## config.mk

```make
export PLATFORM = ihp-sg13g2
export DESIGN_NAME = pipe_stage_skid
export DESIGN_NICKNAME = d
export VERILOG_FILES = /design/src/rtl/pipe_pkg.sv /design/src/rtl/pipe_entry_reg.sv /design/src/rtl/pipe_stage_skid.sv
export SDC_FILE = /design/constraint.sdc
export NUM_CORES = 1
export LEC_CHECK = 0
export BUFFER_PORTS_ARGS = -buffer_cell sg13g2_buf_2
export CELL_PAD_IN_SITES_DETAIL_PLACEMENT = 0
export CELL_PAD_IN_SITES_GLOBAL_PLACEMENT = 1
export CORE_UTILIZATION = 49
export DETAILED_ROUTE_END_ITERATION = 7
export HOLD_SLACK_MARGIN = 0.15
export MAX_ROUTING_LAYER = Metal4
export PLACE_DENSITY = 0.94
export SLEW_MARGIN = 20
export SYNTH_ARGS = -nofsm -noshare
export SYNTH_HDL_FRONTEND = slang
export SYNTH_SLANG_ARGS = --single-unit
```

## constraint.sdc

```tcl
create_clock -name clk -period 3 [get_ports clk]
set_input_delay 0 -clock clk [delete_from_list [all_inputs] [get_ports clk]]
set_output_delay 0 -clock clk [all_outputs]
set_load 0.01 [all_outputs]
```

## src/rtl/pipe_pkg.sv

```systemverilog
// Shared pipeline-stage types and constants.
//   ex_mem_ctrl_t : packed EX/MEM control bundle carried alongside the payload
//   EX_MEM_CTRL_W : width of that bundle (default CTRL_W of a stage register)
//   CTRL_BUBBLE   : control value presented while a stage holds no valid entry
//   OCC_W         : width of the occupancy count (0..2)
package pipe_pkg;

    typedef struct packed {
        logic [1:0] mem_to_reg;
        logic [1:0] reg_dst;
        logic       mem_write;
        logic       mem_read;
        logic       reg_write;
    } ex_mem_ctrl_t;

    localparam int unsigned EX_MEM_CTRL_W = $bits(ex_mem_ctrl_t);
    localparam ex_mem_ctrl_t CTRL_BUBBLE  = '0;
    localparam int unsigned OCC_W         = 2;

endpackage

```

## src/rtl/pipe_entry_reg.sv

```systemverilog
// Single valid + data + ctrl storage entry.
// Ports:
//   clk, rst        : clock, async active-low reset
//   i_load, i_clear : capture i_data/i_ctrl and set valid / drop the entry
//   i_data, i_ctrl  : values to capture on load
//   o_valid, o_data, o_ctrl : registered entry contents
// A cleared entry always shows bubble control; its data is zeroed only when
// ZERO_ON_CLEAR is set, otherwise it keeps the last captured word.
module pipe_entry_reg
    import pipe_pkg::*;
#(
    parameter int unsigned DATA_W        = 69,
    parameter int unsigned CTRL_W        = EX_MEM_CTRL_W,
    parameter bit          ZERO_ON_CLEAR = 1'b1
) (
    input  logic              clk,
    input  logic              rst,
    input  logic              i_load,
    input  logic              i_clear,
    input  logic [DATA_W-1:0] i_data,
    input  logic [CTRL_W-1:0] i_ctrl,
    output logic              o_valid,
    output logic [DATA_W-1:0] o_data,
    output logic [CTRL_W-1:0] o_ctrl
);

    logic              r_valid;
    logic [DATA_W-1:0] r_data;
    logic [CTRL_W-1:0] r_ctrl;

    // Clear wins over load; the steering logic never requests both.
    always_ff @(posedge clk or negedge rst) begin
        if (!rst) begin
            r_valid <= 1'b0;
            r_data  <= '0;
            r_ctrl  <= CTRL_W'(CTRL_BUBBLE);
        end else if (i_clear) begin
            r_valid <= 1'b0;
            r_ctrl  <= CTRL_W'(CTRL_BUBBLE);
            if (ZERO_ON_CLEAR) begin
                r_data <= '0;
            end
        end else if (i_load) begin
            r_valid <= 1'b1;
            r_data  <= i_data;
            r_ctrl  <= i_ctrl;
        end
    end

    assign o_valid = r_valid;
    assign o_data  = r_data;
    assign o_ctrl  = r_ctrl;

endmodule

```

## src/rtl/pipe_stage_skid.sv

```systemverilog
// Pipeline stage register with a 2-entry skid buffer, flush and occupancy.
// Ports:
//   clk, rst              : clock, async active-low reset
//   flush                 : kill held entries and the current input at this edge
//   in_valid/in_ready     : upstream handshake (in_ready is combinational)
//   in_data, in_ctrl      : upstream payload and control bundle
//   out_valid/out_ready   : downstream handshake
//   out_data, out_ctrl    : registered payload/control (ctrl is 0 on bubbles)
//   occupancy             : number of held entries, 0..2
// The main entry drives the outputs; the skid entry absorbs one word when the
// downstream stalls so upstream sees in_ready a cycle late without data loss.
module pipe_stage_skid
    import pipe_pkg::*;
#(
    parameter int unsigned DATA_W              = 69,
    parameter int unsigned CTRL_W              = EX_MEM_CTRL_W,
    parameter bit          ZERO_DATA_ON_BUBBLE = 1'b0
) (
    input  logic              clk,
    input  logic              rst,
    input  logic              flush,
    input  logic              in_valid,
    output logic              in_ready,
    input  logic [DATA_W-1:0] in_data,
    input  logic [CTRL_W-1:0] in_ctrl,
    output logic              out_valid,
    input  logic              out_ready,
    output logic [DATA_W-1:0] out_data,
    output logic [CTRL_W-1:0] out_ctrl,
    output logic [OCC_W-1:0]  occupancy
);

    logic              w_m_valid;
    logic [DATA_W-1:0] w_m_data;
    logic [CTRL_W-1:0] w_m_ctrl;
    logic              w_s_valid;
    logic [DATA_W-1:0] w_s_data;
    logic [CTRL_W-1:0] w_s_ctrl;

    logic              w_accept;
    logic              w_send;
    logic              w_m_load;
    logic              w_m_clear;
    logic              w_m_from_skid;
    logic              w_s_load;
    logic              w_s_clear;
    logic              w_m_valid_next;
    logic              w_s_valid_next;
    logic [DATA_W-1:0] w_m_d;
    logic [CTRL_W-1:0] w_m_c;
    logic [OCC_W-1:0]  r_occ;

    // Skid is only ever filled while main is full, so a free skid slot
    // means the stage can take a word regardless of downstream state.
    assign in_ready = !w_s_valid;
    assign w_accept = in_valid && in_ready && !flush;
    assign w_send   = w_m_valid && out_ready;

    // Steering of the two entries for the coming edge.
    always_comb begin
        w_m_load      = 1'b0;
        w_m_clear     = 1'b0;
        w_m_from_skid = 1'b0;
        w_s_load      = 1'b0;
        w_s_clear     = 1'b0;
        if (flush) begin
            w_m_clear = 1'b1;
            w_s_clear = 1'b1;
        end else if (!w_m_valid) begin
            w_m_load = w_accept;
        end else if (w_send) begin
            if (w_s_valid) begin
                w_m_load      = 1'b1;
                w_m_from_skid = 1'b1;
                w_s_clear     = 1'b1;
            end else if (w_accept) begin
                w_m_load = 1'b1;
            end else begin
                w_m_clear = 1'b1;
            end
        end else begin
            w_s_load = w_accept;
        end
    end

    assign w_m_d = w_m_from_skid ? w_s_data : in_data;
    assign w_m_c = w_m_from_skid ? w_s_ctrl : in_ctrl;

    // Valid bits as they will be after the edge, for the occupancy count.
    always_comb begin
        w_m_valid_next = w_m_valid;
        w_s_valid_next = w_s_valid;
        if (w_m_clear) begin
            w_m_valid_next = 1'b0;
        end else if (w_m_load) begin
            w_m_valid_next = 1'b1;
        end
        if (w_s_clear) begin
            w_s_valid_next = 1'b0;
        end else if (w_s_load) begin
            w_s_valid_next = 1'b1;
        end
    end

    always_ff @(posedge clk or negedge rst) begin
        if (!rst) begin
            r_occ <= '0;
        end else begin
            r_occ <= {w_m_valid_next & w_s_valid_next, w_m_valid_next ^ w_s_valid_next};
        end
    end

    pipe_entry_reg #(
        .DATA_W        (DATA_W),
        .CTRL_W        (CTRL_W),
        .ZERO_ON_CLEAR (ZERO_DATA_ON_BUBBLE)
    ) u_main (
        .clk     (clk),
        .rst     (rst),
        .i_load  (w_m_load),
        .i_clear (w_m_clear),
        .i_data  (w_m_d),
        .i_ctrl  (w_m_c),
        .o_valid (w_m_valid),
        .o_data  (w_m_data),
        .o_ctrl  (w_m_ctrl)
    );

    pipe_entry_reg #(
        .DATA_W        (DATA_W),
        .CTRL_W        (CTRL_W),
        .ZERO_ON_CLEAR (1'b1)
    ) u_skid (
        .clk     (clk),
        .rst     (rst),
        .i_load  (w_s_load),
        .i_clear (w_s_clear),
        .i_data  (in_data),
        .i_ctrl  (in_ctrl),
        .o_valid (w_s_valid),
        .o_data  (w_s_data),
        .o_ctrl  (w_s_ctrl)
    );

    assign out_valid = w_m_valid;
    assign out_data  = w_m_data;
    assign out_ctrl  = w_m_ctrl;
    assign occupancy = r_occ;

endmodule
```

## ihp-sg13g2_excerpts/config.mk

```make
# Some lines of ihp-sg13g2/config.mk
# A value set with ?= is a default, which the design's own settings replace.
export DONT_USE_CELLS += \
sg13g2_lgcp_1 \
sg13g2_sighold \
sg13g2_slgcp_1 \
sg13g2_dfrbp_2
export IO_PLACER_V ?= Metal2
export IO_PLACER_H ?= Metal3
export MIN_ROUTING_LAYER    ?= Metal2
export MAX_ROUTING_LAYER    ?= Metal5
```

## ihp-sg13g2_excerpts/tech.lef

```lef
# Some lines of ihp-sg13g2/lef/sg13g2_tech.lef
LAYER Metal1
  TYPE ROUTING ;
  DIRECTION HORIZONTAL ;
  PITCH 0.42 ;
  WIDTH 0.16 ;
END Metal1
LAYER Metal2
  TYPE ROUTING ;
  DIRECTION VERTICAL ;
  PITCH 0.48 ;
  WIDTH 0.20 ;
END Metal2
LAYER Metal3
  TYPE ROUTING ;
  DIRECTION HORIZONTAL ;
  PITCH 0.42 ;
  WIDTH 0.20 ;
END Metal3
LAYER Metal4
  TYPE ROUTING ;
  DIRECTION VERTICAL ;
  PITCH 0.48 ;
  WIDTH 0.20 ;
END Metal4
LAYER Metal5
  TYPE ROUTING ;
  DIRECTION HORIZONTAL ;
  PITCH 0.42 ;
  WIDTH 0.20 ;
END Metal5
# Some lines of ihp-sg13g2/lef/sg13g2_stdcell.lef
SITE CoreSite
  CLASS CORE ;
  SIZE 0.48 BY 3.78 ;
END CoreSite
```

## ihp-sg13g2_excerpts/setRC.tcl

```tcl
# Some lines of ihp-sg13g2/setRC.tcl
# Resistance in kohm and capacitance in pF, per um of wire. Final timing uses extracted values instead.
set_layer_rc -layer Metal2 -resistance 2.53519E-03 -capacitance 1.69121E-04
set_layer_rc -layer Metal3 -resistance 1.54329E-03 -capacitance 1.82832E-04
set_layer_rc -layer Metal4 -resistance 6.31424E-04 -capacitance 1.66454E-04
set_layer_rc -layer Metal5 -resistance 6.84051E-04 -capacitance 8.57431E-05
set_wire_rc -signal -resistance 2.07259E-03 -capacitance 1.73072E-04
set_wire_rc -clock -resistance 2.48603E-03 -capacitance 1.44812E-04
```

## ihp-sg13g2_excerpts/cells.lib

```liberty
/* Parts of the Liberty data used for synthesis and timing (excerpt, values as in the source). It
   holds, for a selection of cell families, the type with the most instances after synthesis of run
   1. Some cells of the worst setup path after synthesis of run 1 are included. Delay tables are
   given for some arcs of that path, cut to the rows and columns near its slews and loads. Of an
   arc's conditions, only those that set its delay on the path are kept. Other cells, attributes and
   tables are omitted. */
/* ihp-sg13g2/lib/sg13g2_stdcell_typ_1p20V_25C.lib */
library (sg13g2_stdcell_typ_1p20V_25C) {
  delay_model : table_lookup;
  capacitive_load_unit (1,pf);
  leakage_power_unit : "1pW";
  time_unit : "1ns";
  voltage_unit : "1V";
  nom_temperature : 25;
  nom_voltage : 1.2;
  operating_conditions (sg13g2_stdcell_typ_1p20V_25C) {
    process : 1;
    temperature : 25;
    voltage : 1.2;
  }
  lu_table_template (TIMING_DELAY_7x7ds1) {
    variable_1 : input_net_transition;
    variable_2 : total_output_net_capacitance;
  }
  cell (sg13g2_and2_1) {
    area : 9.072;
    cell_leakage_power : 137.61;
    pin (X) {
      direction : "output";
      function : "(A*B)";
    }
    pin (A) {
      direction : "input";
      capacitance : 0.00254256;
    }
    pin (B) {
      direction : "input";
      capacitance : 0.00253612;
    }
  }
  cell (sg13g2_buf_2) {
    area : 9.072;
    pin (X) {
      direction : "output";
      function : "A";
      timing () {
        related_pin : "A";
        timing_sense : positive_unate;
        timing_type : combinational;
        cell_rise (TIMING_DELAY_7x7ds1) {
          index_1 ("0.0186, 0.0966, 0.174, 0.3294");
          index_2 ("0.001, 0.0468");
          values ( \
            "0.0560683, 0.126202", \
            "0.0935084, 0.164723", \
            "0.117733, 0.190429", \
            "0.152792, 0.229717" \
          );
        }
      }
    }
    pin (A) {
      direction : "input";
      capacitance : 0.00261926;
    }
  }
  cell (sg13g2_buf_8) {
    area : 23.5872;
    pin (X) {
      direction : "output";
      function : "A";
      timing () {
        related_pin : "A";
        timing_sense : positive_unate;
        timing_type : combinational;
        cell_rise (TIMING_DELAY_7x7ds1) {
          index_1 ("0.0186, 0.0966");
          index_2 ("0.001, 0.1872");
          values ( \
            "0.0558704, 0.128711", \
            "0.0936785, 0.167695" \
          );
        }
      }
    }
    pin (A) {
      direction : "input";
      capacitance : 0.00856578;
    }
  }
  cell (sg13g2_dfrbpq_1) {
    area : 48.9888;
    cell_leakage_power : 510.516;
    pin (Q) {
      direction : "output";
      function : "IQ";
      timing () {
        related_pin : "CLK";
        timing_sense : non_unate;
        timing_type : rising_edge;
        cell_rise (TIMING_DELAY_7x7ds1) {
          index_1 ("0.0186, 0.0966");
          index_2 ("0.001, 0.0234, 0.039");
          values ( \
            "0.156312, 0.221556, 0.264872", \
            "0.193883, 0.259702, 0.303134" \
          );
        }
      }
    }
    pin (CLK) {
      direction : "input";
      capacitance : 0.00276968;
    }
    pin (D) {
      direction : "input";
      capacitance : 0.00141962;
    }
    pin (RESET_B) {
      direction : "input";
      capacitance : 0.00508666;
    }
    ff (IQ,IQN) {
      clear : "RESET_B'";
      clocked_on : "CLK";
      next_state : "D";
    }
  }
  cell (sg13g2_inv_1) {
    area : 5.4432;
    pin (Y) {
      direction : "output";
      function : "!(A)";
      timing () {
        related_pin : "A";
        timing_sense : negative_unate;
        timing_type : combinational;
        cell_fall (TIMING_DELAY_7x7ds1) {
          index_1 ("0.0186, 0.0966, 0.174");
          index_2 ("0.001, 0.0234");
          values ( \
            "0.0198838, 0.0721482", \
            "0.0396842, 0.11785", \
            "0.0504068, 0.151895" \
          );
        }
      }
    }
    pin (A) {
      direction : "input";
      capacitance : 0.00286745;
    }
  }
  cell (sg13g2_mux2_1) {
    area : 18.144;
    cell_leakage_power : 246.339;
    pin (X) {
      direction : "output";
      function : "(!S*A0)+(S*A1)";
      timing () {
        related_pin : "A0";
        timing_sense : positive_unate;
        timing_type : combinational;
        cell_fall (TIMING_DELAY_7x7ds1) {
          index_1 ("0.0186, 0.0966, 0.174");
          index_2 ("0.001, 0.0234");
          values ( \
            "0.0971854, 0.171616", \
            "0.128783, 0.204304", \
            "0.152721, 0.23051" \
          );
        }
      }
      timing () {
        related_pin : "S";
        timing_sense : negative_unate;
        timing_type : combinational;
        when : "(A0 * !A1)";
        cell_fall (TIMING_DELAY_7x7ds1) {
          index_1 ("0.0186, 0.0966");
          index_2 ("0.001, 0.0234");
          values ( \
            "0.138607, 0.204684", \
            "0.171992, 0.237997" \
          );
        }
      }
    }
    pin (A0) {
      direction : "input";
      capacitance : 0.00278055;
    }
    pin (A1) {
      direction : "input";
      capacitance : 0.00288461;
    }
    pin (S) {
      direction : "input";
      capacitance : 0.00505031;
    }
  }
  cell (sg13g2_nor4_1) {
    area : 10.8864;
    pin (Y) {
      direction : "output";
      function : "!(A+B+C+D)";
      timing () {
        related_pin : "C";
        timing_sense : negative_unate;
        timing_type : combinational;
        cell_rise (TIMING_DELAY_7x7ds1) {
          index_1 ("0.0186, 0.0966");
          index_2 ("0.001, 0.0234");
          values ( \
            "0.0976314, 0.364548", \
            "0.121566, 0.390387" \
          );
        }
      }
    }
    pin (A) {
      direction : "input";
      capacitance : 0.00298675;
    }
    pin (B) {
      direction : "input";
      capacitance : 0.003003;
    }
    pin (C) {
      direction : "input";
      capacitance : 0.00297233;
    }
    pin (D) {
      direction : "input";
      capacitance : 0.00283259;
    }
  }
}
```

The excerpt's cells in the synthesized netlist of run 1

Instances and area:

| cell type        | number | area (µm²) |
|---|---|---|
| dfrbpq_1         | 156    | 7642.3 |
| mux2_1           | 138    | 2503.9 |
| and2_1           | 79     | 716.7 |
| buf_2            | 25     | 226.8 |
| nor4_1           | 8      | 87.1 |
| buf_8            | 6      | 141.5 |
| inv_1            | 3      | 16.3 |
| other types (13) | 122    | 1380.8 |
| total            | 537    | 12715.3 |

Cell delays on the worst setup path before layout of run 1

OpenSTA, ideal clock, no wires.

Kind: register -> register
Launch clock arrival: 0.0000 ns

Arcs:

| cell type | pins     | edge in and out | slew at the input (ns) | fanout | load capacitance (pF) | cell delay (ns) | output arrival (ns) |
|---|---|---|---|---|---|---|---|
| dfrbpq_1  | CLK to Q | rise to rise    | 0.0000                 | 2      | 0.0127                | 0.1812          | 0.1812 |
| buf_2     | A to X   | rise to rise    | 0.0619                 | 7      | 0.0202                | 0.1066          | 0.2878 |
| inv_1     | A to Y   | rise to fall    | 0.0537                 | 2      | 0.0087                | 0.0507          | 0.3386 |
| nor4_1    | C to Y   | fall to rise    | 0.0391                 | 1      | 0.0027                | 0.1238          | 0.4623 |
| buf_2     | A to X   | rise to rise    | 0.1094                 | 4      | 0.0167                | 0.1220          | 0.5843 |
| buf_8     | A to X   | rise to rise    | 0.0486                 | 10     | 0.0654                | 0.0958          | 0.6801 |
| buf_8     | A to X   | rise to rise    | 0.0466                 | 10     | 0.0510                | 0.0891          | 0.7692 |
| mux2_1    | S to X   | rise to fall    | 0.0396                 | 1      | 0.0027                | 0.1527          | 0.9219 |
| mux2_1    | A0 to X  | fall to fall    | 0.0347                 | 1      | 0.0014                | 0.1051          | 1.0270 |

Arrival: 1.0270 ns
Required time: 2.8781 ns
Path slack: 1.8511 ns

==> results of run 1 <==
-- through the flow --
step / cell area (um^2) / power [mW] / cells / setup WS, ps
6_report: 17260 / 6.061 / 875 / 1044
5_1_grt: 17260 / 6.244 / 875 / 922.5
4_1_cts: 17260 / 6.072 / 875 / 1126
3_5_place_dp: 14290 / 3.721 / 734 / 1358
3_3_place_gp: 14290 / 3.702 / 734 / 1408
2_1_floorplan: 12720 / 3.423 / 537 / 1851
-- worst max-delay path by stage --
stage	to	startpoint	slack (ps)
after detailed placement	u_main.o_data[24]$_DFFE_PN0P_	u_skid.o_valid$_DFF_PN0_	1360
final	u_main.o_ctrl[1]$_DFFE_PN0P_	u_main.o_valid$_DFF_PN0_	1040
after CTS	u_main.o_ctrl[1]$_DFFE_PN0P_	u_main.o_valid$_DFF_PN0_	1130
after global routing	u_main.o_ctrl[1]$_DFFE_PN0P_	u_main.o_valid$_DFF_PN0_	920
after floorplan	u_main.o_data[35]$_DFFE_PN0P_	u_main.o_valid$_DFF_PN0_	1850
after global placement	u_skid.o_data[26]$_DFFE_PN0P_	u_skid.o_valid$_DFF_PN0_	1410
-- flip-flops by register name, indices dropped and copies added (netlist names) --
| signal | count |
|---|---|
| u_skid.o_valid | 1 |
| u_skid.o_ctrl | 7 |
| u_main.o_data | 69 |
| occupancy | 2 |
| u_main.o_ctrl | 7 |
| u_skid.o_data | 69 |
| u_main.o_valid | 1 |
-- per-layer routing --
metal	routed length [um]	vias to the layer above	GRT usage (%)
Metal1	-	2689	-
Metal2	15000	2514	25.13
Metal3	11660	113	14.38
Metal4	819	0	0.09217
Metal5	0	-	-
-- power by group through the flow --
stage / sequential, mW / combinational, mW / clock, mW
after detailed placement: 3.20 / 0.524 / 0
after floorplan: 3.21 / 0.209 / 0
after global placement: 3.19 / 0.511 / 0
after global routing: 3.20 / 0.647 / 2.40
after CTS: 3.18 / 0.596 / 2.30
final: 3.18 / 0.603 / 2.28
-- worst max-delay path: stages (launching register included) --
cell	delay [ps]
dfrbpq_1	250
inv_1	100
nor4_1	350
buf_4	240
buf_1	240
nor3_1	80
nor4_1	150
dlygate4sd3_1	420
-- cell families (layout without fill, tap and decap cells) --
family          count (synthesis)  count (layout)  share of synthesized area (%)
compound gates                 88              88                          8.447
xor+xnor                        1               1                         0.1142
mux                           138             138                          19.69
buf+inv                        43             381                          3.596
flops                         156             156                          60.10
simple gates                  111             111                          8.048
-- synth_stat cells (all sizes together) --
cell / instances
a21o: 76
a21oi: 10
and2: 79
buf: 40
dfrbpq: 156
inv: 3
mux2: 138
nand2: 3
nand2b: 1
nor2: 7
nor2b: 1
nor3: 9
nor4: 9
o21ai: 2
or3: 2
xor2: 1
-- layout make-up --
| type | count | area [um^2] | share of cell area [%] |
|---|---|---|---|
| sequential | 156 | 7642 | 44.29 |
| multi-input combinational | 338 | 4616 | 26.75 |
| timing repair buffer | 325 | 3456 | 20.03 |
| clock buffer | 49 | 1504 | 8.716 |
| clock inverter | 4 | 21.77 | 0.1262 |
| inverter | 3 | 16.33 | 0.09463 |
-- cell usage in the layout (no fill, tap or decap), drive strengths merged --
cell / synthesis / layout
dlygate4sd3: 0 / 88
xor2: 1 / 1
nor2b: 1 / 1
or3: 2 / 2
nor2: 7 / 7
inv: 3 / 7
a21oi: 10 / 10
mux2: 138 / 138
nor3: 9 / 9
o21ai: 2 / 2
dfrbpq: 156 / 156
nor4: 9 / 9
nand2: 3 / 3
nand2b: 1 / 1
buf: 40 / 286
and2: 79 / 79
a21o: 76 / 76
==> impl_metrics.ini, run 1 <==
[floorplan]
initial_core_util_pct = 49.81
die_w_um = 196.1
fp-row-count = 42
design.core.area_mm2 = 0.02553
io_pins = 161
tapCellCount = 0
die_area_mm2 = 0.03845
die_h_um = 196.1

[finish]
final_nets = 954
final_util_pct = 67.60
antenna_cells = 0
area_growth_pct = 35.72
drive_gt1_share_pct = 24.23
n_fill_cell = 1064

[logic_synthesis]
synth_area_mm2 = 0.01272
synth_seq_cells = 156
syn_inst = 537
yosys-top-cells-area = dfrbpq_1, mux2_1, a21o_1
yosysTopAreaCell = dfrbpq_1
ys_seq_area_share_pct = 60.10
synth_top_area_share_pct = 60.10
syn_area_per_cell_um2 = 23.68
netlist-cell-type-count = 20
syn-num-nets = 618
synth_warnings = 1

[critical_path]
worstPathMaxFanout = 8
worstSetupEndpointType = flop
reg2reg_slack_ps = 1040
worst-setup-path-type = reg -> reg
crit_path_start_kind = flop
arrival_ps = 2200
r2r.worst_path.cells = 7
rr_startpoint = u_main.o_valid$_DFF_PN0_
reg2reg_to = u_main.o_ctrl[1]$_DFFE_PN0P_
required_ps = 3250

[hold_path]
hold-path-endpoint = u_skid.o_data[39]$_DFFE_PN0P_
min_from = in_data[39]
hold_class = in -> reg
hold_depth = 4

[status]
violations = fanout limit
status = finished, violations left

[grt]
grt_pass1_vias = 5774
grt_overflow_total = 0
grt_pass1_wl_um = 42600
grt_usage_pct = 13.30
grt_max_degree = 17
antenna_found_initial = 0

[drt]
drtAntennaViolNets = 0
dr.first_iter.drc_count = 284
first_pass_iters = 5
viasPerCell = 6.075
finalWirelength_um = 27480
drc = 0
wl_per_cell_um = 31.41
via_count = 5316

[power]
seqPwrFrac_pct = 52.5
p_leak_nw = 690.3
p_clk_share_pct = 37.6
p_int_mw = 5.020
p_comb_share_pct = 10.0
switchingPower_mw = 1.040
ir_drop_mv = 2.881
swShare_pct = 17.16
power.density_mw_per_mm2 = 351.2

[clock_network]
root_buffer = buf_8
clock_latency_ps = 370
cts_max_level = 5
cts.path.max_buffers = 3
cts_setup_buffers = 0
clk_transition_reported_paths_ps = 30
cts.sinks = 156
cts_tree = built
cts_resized = 0
cts_buffers = 49
cts-hold-fix-buffers = 88

[sta]
worst_pin_slew_ps = 487.9
fin_tns_setup_ps = 0
period_minus_slack_ps = 1956
slew_headroom_pct = 80.54
fin_crit_sh_pct = 65.19
setup_viol = 0
timing.fmax_mhz = 511.4
finalHoldViolCount = 0
rsz0062_at_grt = no
fin_worst_skew_ps = 9.162
drv_fanout = 1
slew_viol_final = 0
whs_ps = 238.1

[placed_design]
io_buffer_count = 160
place.gp.congestion = 0.7198
place_hpwl_um = 19200

[run]
drv_cap = 0
Note: power is estimated with default switching activity, not from simulation.
==> run 2: changes to the inputs <==
--- a/config.mk
+++ b/config.mk
@@ -5,14 +5,15 @@
 export SDC_FILE = /design/constraint.sdc
 export NUM_CORES = 1
 export LEC_CHECK = 0
+export ABC_AREA = 1
 export BUFFER_PORTS_ARGS = -buffer_cell sg13g2_buf_2
 export CELL_PAD_IN_SITES_DETAIL_PLACEMENT = 0
 export CELL_PAD_IN_SITES_GLOBAL_PLACEMENT = 1
-export CORE_UTILIZATION = 49
+export CORE_UTILIZATION = 39
 export DETAILED_ROUTE_END_ITERATION = 7
 export HOLD_SLACK_MARGIN = 0.15
 export MAX_ROUTING_LAYER = Metal4
-export PLACE_DENSITY = 0.94
+export PLACE_DENSITY = 0.85
 export SLEW_MARGIN = 20
 export SYNTH_ARGS = -nofsm -noshare
 export SYNTH_HDL_FRONTEND = slang
==> constraint.sdc (replaced) <==
create_clock -name clk -period 1.72 [get_ports clk]
set_input_delay 0 -clock clk [delete_from_list [all_inputs] [get_ports clk]]
set_output_delay 0 -clock clk [all_outputs]
set_load 0.01 [all_outputs]
==> run 2 against run 1 <==
Against the previous run: the run still ends with fanout limit unresolved; global-route usage shrank 2.2 points; cell area increased by 8.4%; clock-buffer cell count unchanged; clock power grew 75%.
==> impl_metrics.ini, run 2 <==
[drt]
wl_metal2_um = 17270
drtAntennaViolNets = 0
via_count = 6979
dr.first_iter.drc_count = 233
drc = 0
dr_wl_metal3_um = 12610
viasPerCell = 5.315
routed-wl-metal4_um = 719
finalWirelength_um = 30600
first_pass_iters = 4
wl_per_cell_um = 23.31

[logic_synthesis]
synth_top_area_share_pct = 54.30
synth_xor_area_share_pct = 0.1031
yosys-mux-area-fraction_pct = 0
synth_most_common_cell = nand2_1
synth_common_cells = nand2_1, dfrbpq_1, nand3_1
syn_inst = 940
synth_warnings = 1
synth_seq_cells = 156
syn_area_per_cell_um2 = 14.97
synth_comb_area_leader = simple AND/OR/NAND/NOR gates
yosysTopAreaCell = dfrbpq_1
netlist-cell-type-count = 17
synth_top_flop_cell = dfrbpq_1
synth_simple_gate_area_share_pct = 30.60
yosys-top-cells-area = dfrbpq_1, nand2_1, nand3_1
synth_compound_area_share_pct = 4.963
synth_area_mm2 = 0.01407
syn-num-nets = 1021
ys_seq_area_share_pct = 54.30

[critical_path]
critPathMostFrequentCell = nand2_1
worst-setup-path-type = reg -> reg
worstSetupEndpointType = flop
arrival_ps = 1790
reg2reg_slack_ps = 190
worstPathCellList = nor3_2, nand2_1, inv_2, buf_2, buf_1, nand2_1, o21ai_1, dlygate4sd3_1
cp_slowest_cell = dlygate4sd3_1
crit_path_start_kind = flop
worstPathMaxFanout = 8
max_stage_delay_ps = 390
required_ps = 1970

[floorplan]
die_w_um = 225.0
die_h_um = 225.0
die_area_mm2 = 0.05061
design.core.area_mm2 = 0.03512
io_pins = 161
initial_core_util_pct = 40.08
fp-row-count = 49
tapCellCount = 0

[grt]
grt_usage_pct = 11.06
antenna_found_initial = 0
grt_pass1_wl_um = 48200
grt_pass1_vias = 7460
grt_overflow_total = 0
grt_max_degree = 17

[sta]
timing.fmax_mhz = 651.5
drv_fanout = 1
fin_tns_setup_ps = 0
fin_worst_skew_ps = 15.35
fin_crit_sh_pct = 89.24
slew_viol_final = 0
slew_headroom_pct = 90.11
worst_pin_slew_ps = 247.9
period_minus_slack_ps = 1535
finalHoldViolCount = 0
setup_slack_ps = 185.2
setup_viol = 0
rsz0062_at_grt = no

[placed_design]
place.gp.congestion = 0.6188
pre_cts_ws_ps = 321.9
place_hpwl_um = 22830
io_buffer_count = 160

[power]
ir_drop_mv = 13.87
p_leak_nw = 1159
power.density_mw_per_mm2 = 560.0

[finish]
ff_latch_area_mm2 = 0.007642
area_growth_pct = 32.86
drive_gt1_share_pct = 17.52
final_nets = 1392
multi_input_area_mm2 = 0.005020
layout_commonest_cell = nand2_1
n_fill_cell = 1978
layout_common_cells = nand2_1, buf_2, dfrbpq_1
antenna_cells = 0

[run]
drv_cap = 0

[status]
violations = fanout limit
status = finished, violations left

[clock_network]
clock_latency_ps = 370
clk_transition_reported_paths_ps = 30
cts_buffers = 49
cts_max_level = 5
cts.sinks = 156
root_buffer = buf_8
cts_tree = built
cts.path.max_buffers = 3

[hold_path]
hold_class = in -> reg
run 2: cell count changes after synthesis, sizes merged, moves of 75 or more:
cell and change:
nand2 +365, nand3 +147, mux2 -138, inv +90, and2 -79, a21o -76, o21ai +75
run 2: final timing paths:
check | from | end | cells past startpoint
max in group asynchronous | rst | u_main.o_data[66]$_DFFE_PN0P_ | 5
min in group asynchronous | rst | u_main.o_data[32]$_DFFE_PN0P_ | 2
worst min register to register | u_skid.o_data[46]$_DFFE_PN0P_ | u_skid.o_data[46]$_DFFE_PN0P_ | 2
worst max-delay path | u_skid.o_valid$_DFF_PN0_ | u_skid.o_data[64]$_DFFE_PN0P_ | 8
worst max register to register | u_skid.o_valid$_DFF_PN0_ | u_skid.o_data[64]$_DFFE_PN0P_ | 8
worst min-delay path | in_data[47] | u_skid.o_data[47]$_DFFE_PN0P_ | 4
run 2: worst max-delay path: cells and delay by family, from the launching register on:
family / cells / cell delay, ps
and+or+nand+nor: 3 / 340
AOI/OAI and AO/OA: 1 / 40
DFF: 1 / 220
buffers and inverters: 4 / 820
run 2: layer usage:
metal | part of all wire [%] | global-route usage, %
Metal4 | 2.3 | 0.3453
Metal2 | 56 | 20.50
Metal5 | 0 | -
Metal3 | 41 | 12.04
run 2: logic make-up after synthesis:
| group | after synthesis |
|---|---|
| compound gates | 77 |
| xor+xnor | 1 |
| buf+inv | 157 |
| flops | 156 |
| simple gates | 549 |
run 2: repair_timing:
action	in CTS	in global routing
hold buffers	93	4
setup endpoints to repair	0	0
setup buffers	0	0
hold endpoints to repair	181	4
resized for setup	0	0
run 2: power by group:
| group | internal [mW] | switching (mW) |
|---|---|---|
| combinational | 0.504 | 0.501 |
| clock | 2.76 | 1.22 |
| sequential | 5.36 | 0.120 |
| total | 8.63 | 1.84 |
run 2: per-stage QoR:
stage	instances	hold WS [ps]	total power, mW	util [%]	cell area, um^2
2_1_floorplan	940	97.01	5.929	-	14070
3_3_place_gp	1163	175.6	6.399	44.39	15590
3_5_place_dp	1163	179.4	6.409	44.39	15590
4_1_cts	1309	152.6	10.53	53.06	18630
5_1_grt	1313	153.5	10.83	53.25	18700
6_report	1313	179.9	10.47	53.25	18700
run 2: final cells by class:
| cell class | instances | area share, % |
|---|---|---|
| Clock buffer | 49 | 8.044 |
| Clock inverter | 4 | 0.1164 |
| Inverter | 93 | 2.746 |
| Multi-Input combinational cell | 627 | 26.85 |
| Sequential cell | 156 | 40.87 |
| Timing Repair Buffer | 384 | 21.38 |
==> run 3: changes to the inputs <==
--- a/config.mk
+++ b/config.mk
@@ -5,15 +5,14 @@
 export SDC_FILE = /design/constraint.sdc
 export NUM_CORES = 1
 export LEC_CHECK = 0
-export ABC_AREA = 1
 export BUFFER_PORTS_ARGS = -buffer_cell sg13g2_buf_2
 export CELL_PAD_IN_SITES_DETAIL_PLACEMENT = 0
 export CELL_PAD_IN_SITES_GLOBAL_PLACEMENT = 1
-export CORE_UTILIZATION = 39
+export CORE_UTILIZATION = 46
 export DETAILED_ROUTE_END_ITERATION = 7
 export HOLD_SLACK_MARGIN = 0.15
 export MAX_ROUTING_LAYER = Metal4
-export PLACE_DENSITY = 0.85
+export PLACE_DENSITY = 0.89
 export SLEW_MARGIN = 20
 export SYNTH_ARGS = -nofsm -noshare
 export SYNTH_HDL_FRONTEND = slang
==> constraint.sdc (replaced) <==
create_clock -name clk -period 1.65 [get_ports clk]
set_input_delay 0 -clock clk [delete_from_list [all_inputs] [get_ports clk]]
set_output_delay 0 -clock clk [all_outputs]
set_load 0.01 [all_outputs]
==> run 3 against run 2 <==
Against the previous run: the flow still finishes with violations (fanout limit); cell area down 7.1%; sequential share of layout area increased by 3.1 points; routed wire length shrank 13%; first-iteration DRC count up 3.0%; clock skew is 9.8 ps lower; flip-flop and latch count unchanged; power increased by 4.9%; critical path type unchanged; critical endpoint is now u_main.o_ctrl[3]$_DFFE_PN0P_; largest cell class unchanged.
==> impl_metrics.ini, run 3 (synthesis results as in run 1) <==
[sta]
period_minus_slack_ps = 1484
whs_ps = 185.2
slew_headroom_pct = 89.61
finalHoldViolCount = 0
fin_crit_sh_pct = 89.94
drv_fanout = 1
setup_viol = 0
rsz0062_at_grt = no
timing.fmax_mhz = 673.9
slew_viol_final = 0
worst_pin_slew_ps = 260.4
fin_tns_setup_ps = 0
fin_worst_skew_ps = 5.502

[drt]
drtAntennaViolNets = 0
viasPerCell = 5.904
wl_metal2_um = 14230
finalWirelength_um = 26740
first_pass_iters = 4
top_layer_used = Metal4
wl_per_cell_um = 30.24
drc = 0
dr_wl_metal3_um = 11950
dr.first_iter.drc_count = 240
routed-wl-metal4_um = 549
via_count = 5219

[floorplan]
die_area_mm2 = 0.04051
io_pins = 161
initial_core_util_pct = 47.24
fp-row-count = 43
die_w_um = 201.3
design.core.area_mm2 = 0.02692
die_h_um = 201.3
tapCellCount = 0

[power]
power.density_mw_per_mm2 = 632.4
swShare_pct = 16.90
p_clk_share_pct = 37.6
p_int_mw = 9.129
p_leak_nw = 765.2
switchingPower_mw = 1.856
p_comb_share_pct = 9.9
ir_drop_mv = 29.98
seqPwrFrac_pct = 52.6
power_mw = 10.99

[clock_network]
clk_transition_reported_paths_ps = 30
root_buffer = buf_8
cts_max_level = 5
clock_latency_ps = 370
cts.sinks = 156
cts_setup_buffers = 0
cts.path.max_buffers = 3
cts_tree = built
cts_buffers = 49

[critical_path]
crit_path_start_kind = flop
cp_top_family = buffers and inverters
worst-setup-path-type = reg -> reg
max_stage_delay_ps = 400
required_ps = 1900
worstPathMaxFanout = 8
worstSetupEndpointType = flop
path_buf_inv = 4
cp_slowest_cell = dlygate4sd3_1
arrival_ps = 1730
worstPathCellList = inv_1, nor4_2, buf_4, buf_2, nor3_1, nor4_1, dlygate4sd3_1

[grt]
grt_pass1_vias = 6025
grt_pass1_wl_um = 41920
grt_usage_pct = 12.44
grt_overflow_total = 0
grt_max_degree = 17
antenna_found_initial = 0

[finish]
antenna_cells = 0
area_growth_pct = 36.63
layout_common_cells = buf_2, dfrbpq_1, mux2_1
multi_input_area_mm2 = 0.004634
n_fill_cell = 1201
layout_commonest_cell = buf_2
final_nets = 963
ff_latch_area_mm2 = 0.007642
drive_gt1_share_pct = 25.57

[placed_design]
io_buffer_count = 160
place.gp.congestion = 0.6907
place_hpwl_um = 19330

[hold_path]
hold_class = in -> reg

[status]
violations = fanout limit
status = finished, violations left

[run]
drv_cap = 0
[run 3: cell count changes in the layout (fill, tap and decap cells not counted), sizes merged, moves of 9 or more]
cell         previous run  this run
a21o                    0        76
a21oi                   0        10
and2                    0        79
buf                   336       296
dlygate4sd3            97        87
inv                    97         7
mux2                    0       138
nand2                 368         3
nand3                 147         0
nor2                   17         7
nor4                    0         9
o21ai                  77         2
[run 3: worst reg2reg max path: stages, from the launching register on]
cell           delay [ps]
dfrbpq_1              250
inv_1                 100
nor4_2                160
buf_4                 170
buf_2                 130
nor3_1                 60
nor4_1                100
dlygate4sd3_1         400
[run 3: metal layers]
metal	vias to the layer above	GRT usage [%]
Metal1	2710	-
Metal2	2414	22.47
Metal3	95	14.33
Metal4	0	0
Metal5	-	-
[run 3: timing repair]
item	4_1_cts	5_1_grt
hold buffers	87	0
resized for setup	0	4
hold endpoints to repair	167	0
setup endpoints to repair	0	2
[run 3: final cells by class]
cell class | instances | share of cell area, %
clock inverter | 4 | 0.1253
timing repair buffer | 334 | 20.46
multi-input combinational | 338 | 26.67
sequential | 156 | 43.99
inverter | 3 | 0.09399
clock buffer | 49 | 8.658
[run 3: power by group through the flow]
stage / clock (mW) / combinational (mW) / sequential (mW)
4_1_cts: 4.17 / 1.08 / 5.78
6_report: 4.13 / 1.08 / 5.78
2_1_floorplan: 0 / 0.381 / 5.84
5_1_grt: 4.34 / 1.17 / 5.81
3_3_place_gp: 0 / 0.933 / 5.81
3_5_place_dp: 0 / 0.959 / 5.82
[run 3: final timing paths]
check,start,end,slack (ps),cells after the start
worst min register to register,u_skid.o_data[40]$_DFFE_PN0P_,u_skid.o_data[40]$_DFFE_PN0P_,310,1
worst max-delay path,u_main.o_valid$_DFF_PN0_,u_main.o_ctrl[3]$_DFFE_PN0P_,170,7
min in group asynchronous,rst,u_skid.o_data[12]$_DFFE_PN0P_,280,2
worst max register to register,u_main.o_valid$_DFF_PN0_,u_main.o_ctrl[3]$_DFFE_PN0P_,170,7
max in group asynchronous,rst,u_main.o_data[37]$_DFFE_PN0P_,720,5
worst min-delay path,out_ready,u_main.o_ctrl[2]$_DFFE_PN0P_,190,5
[run 3: stage by stage]
stage	instance area [um^2]	instances	setup slack [ps]	util [%]
after CTS	17350	884	17.49	64.45
after global placement	14400	744	255.4	53.50
after floorplan	12720	537	501.1	-
after global routing	17370	884	32.60	64.54
final	17370	884	166.1	64.54
after detailed placement	14400	744	202.7	53.50
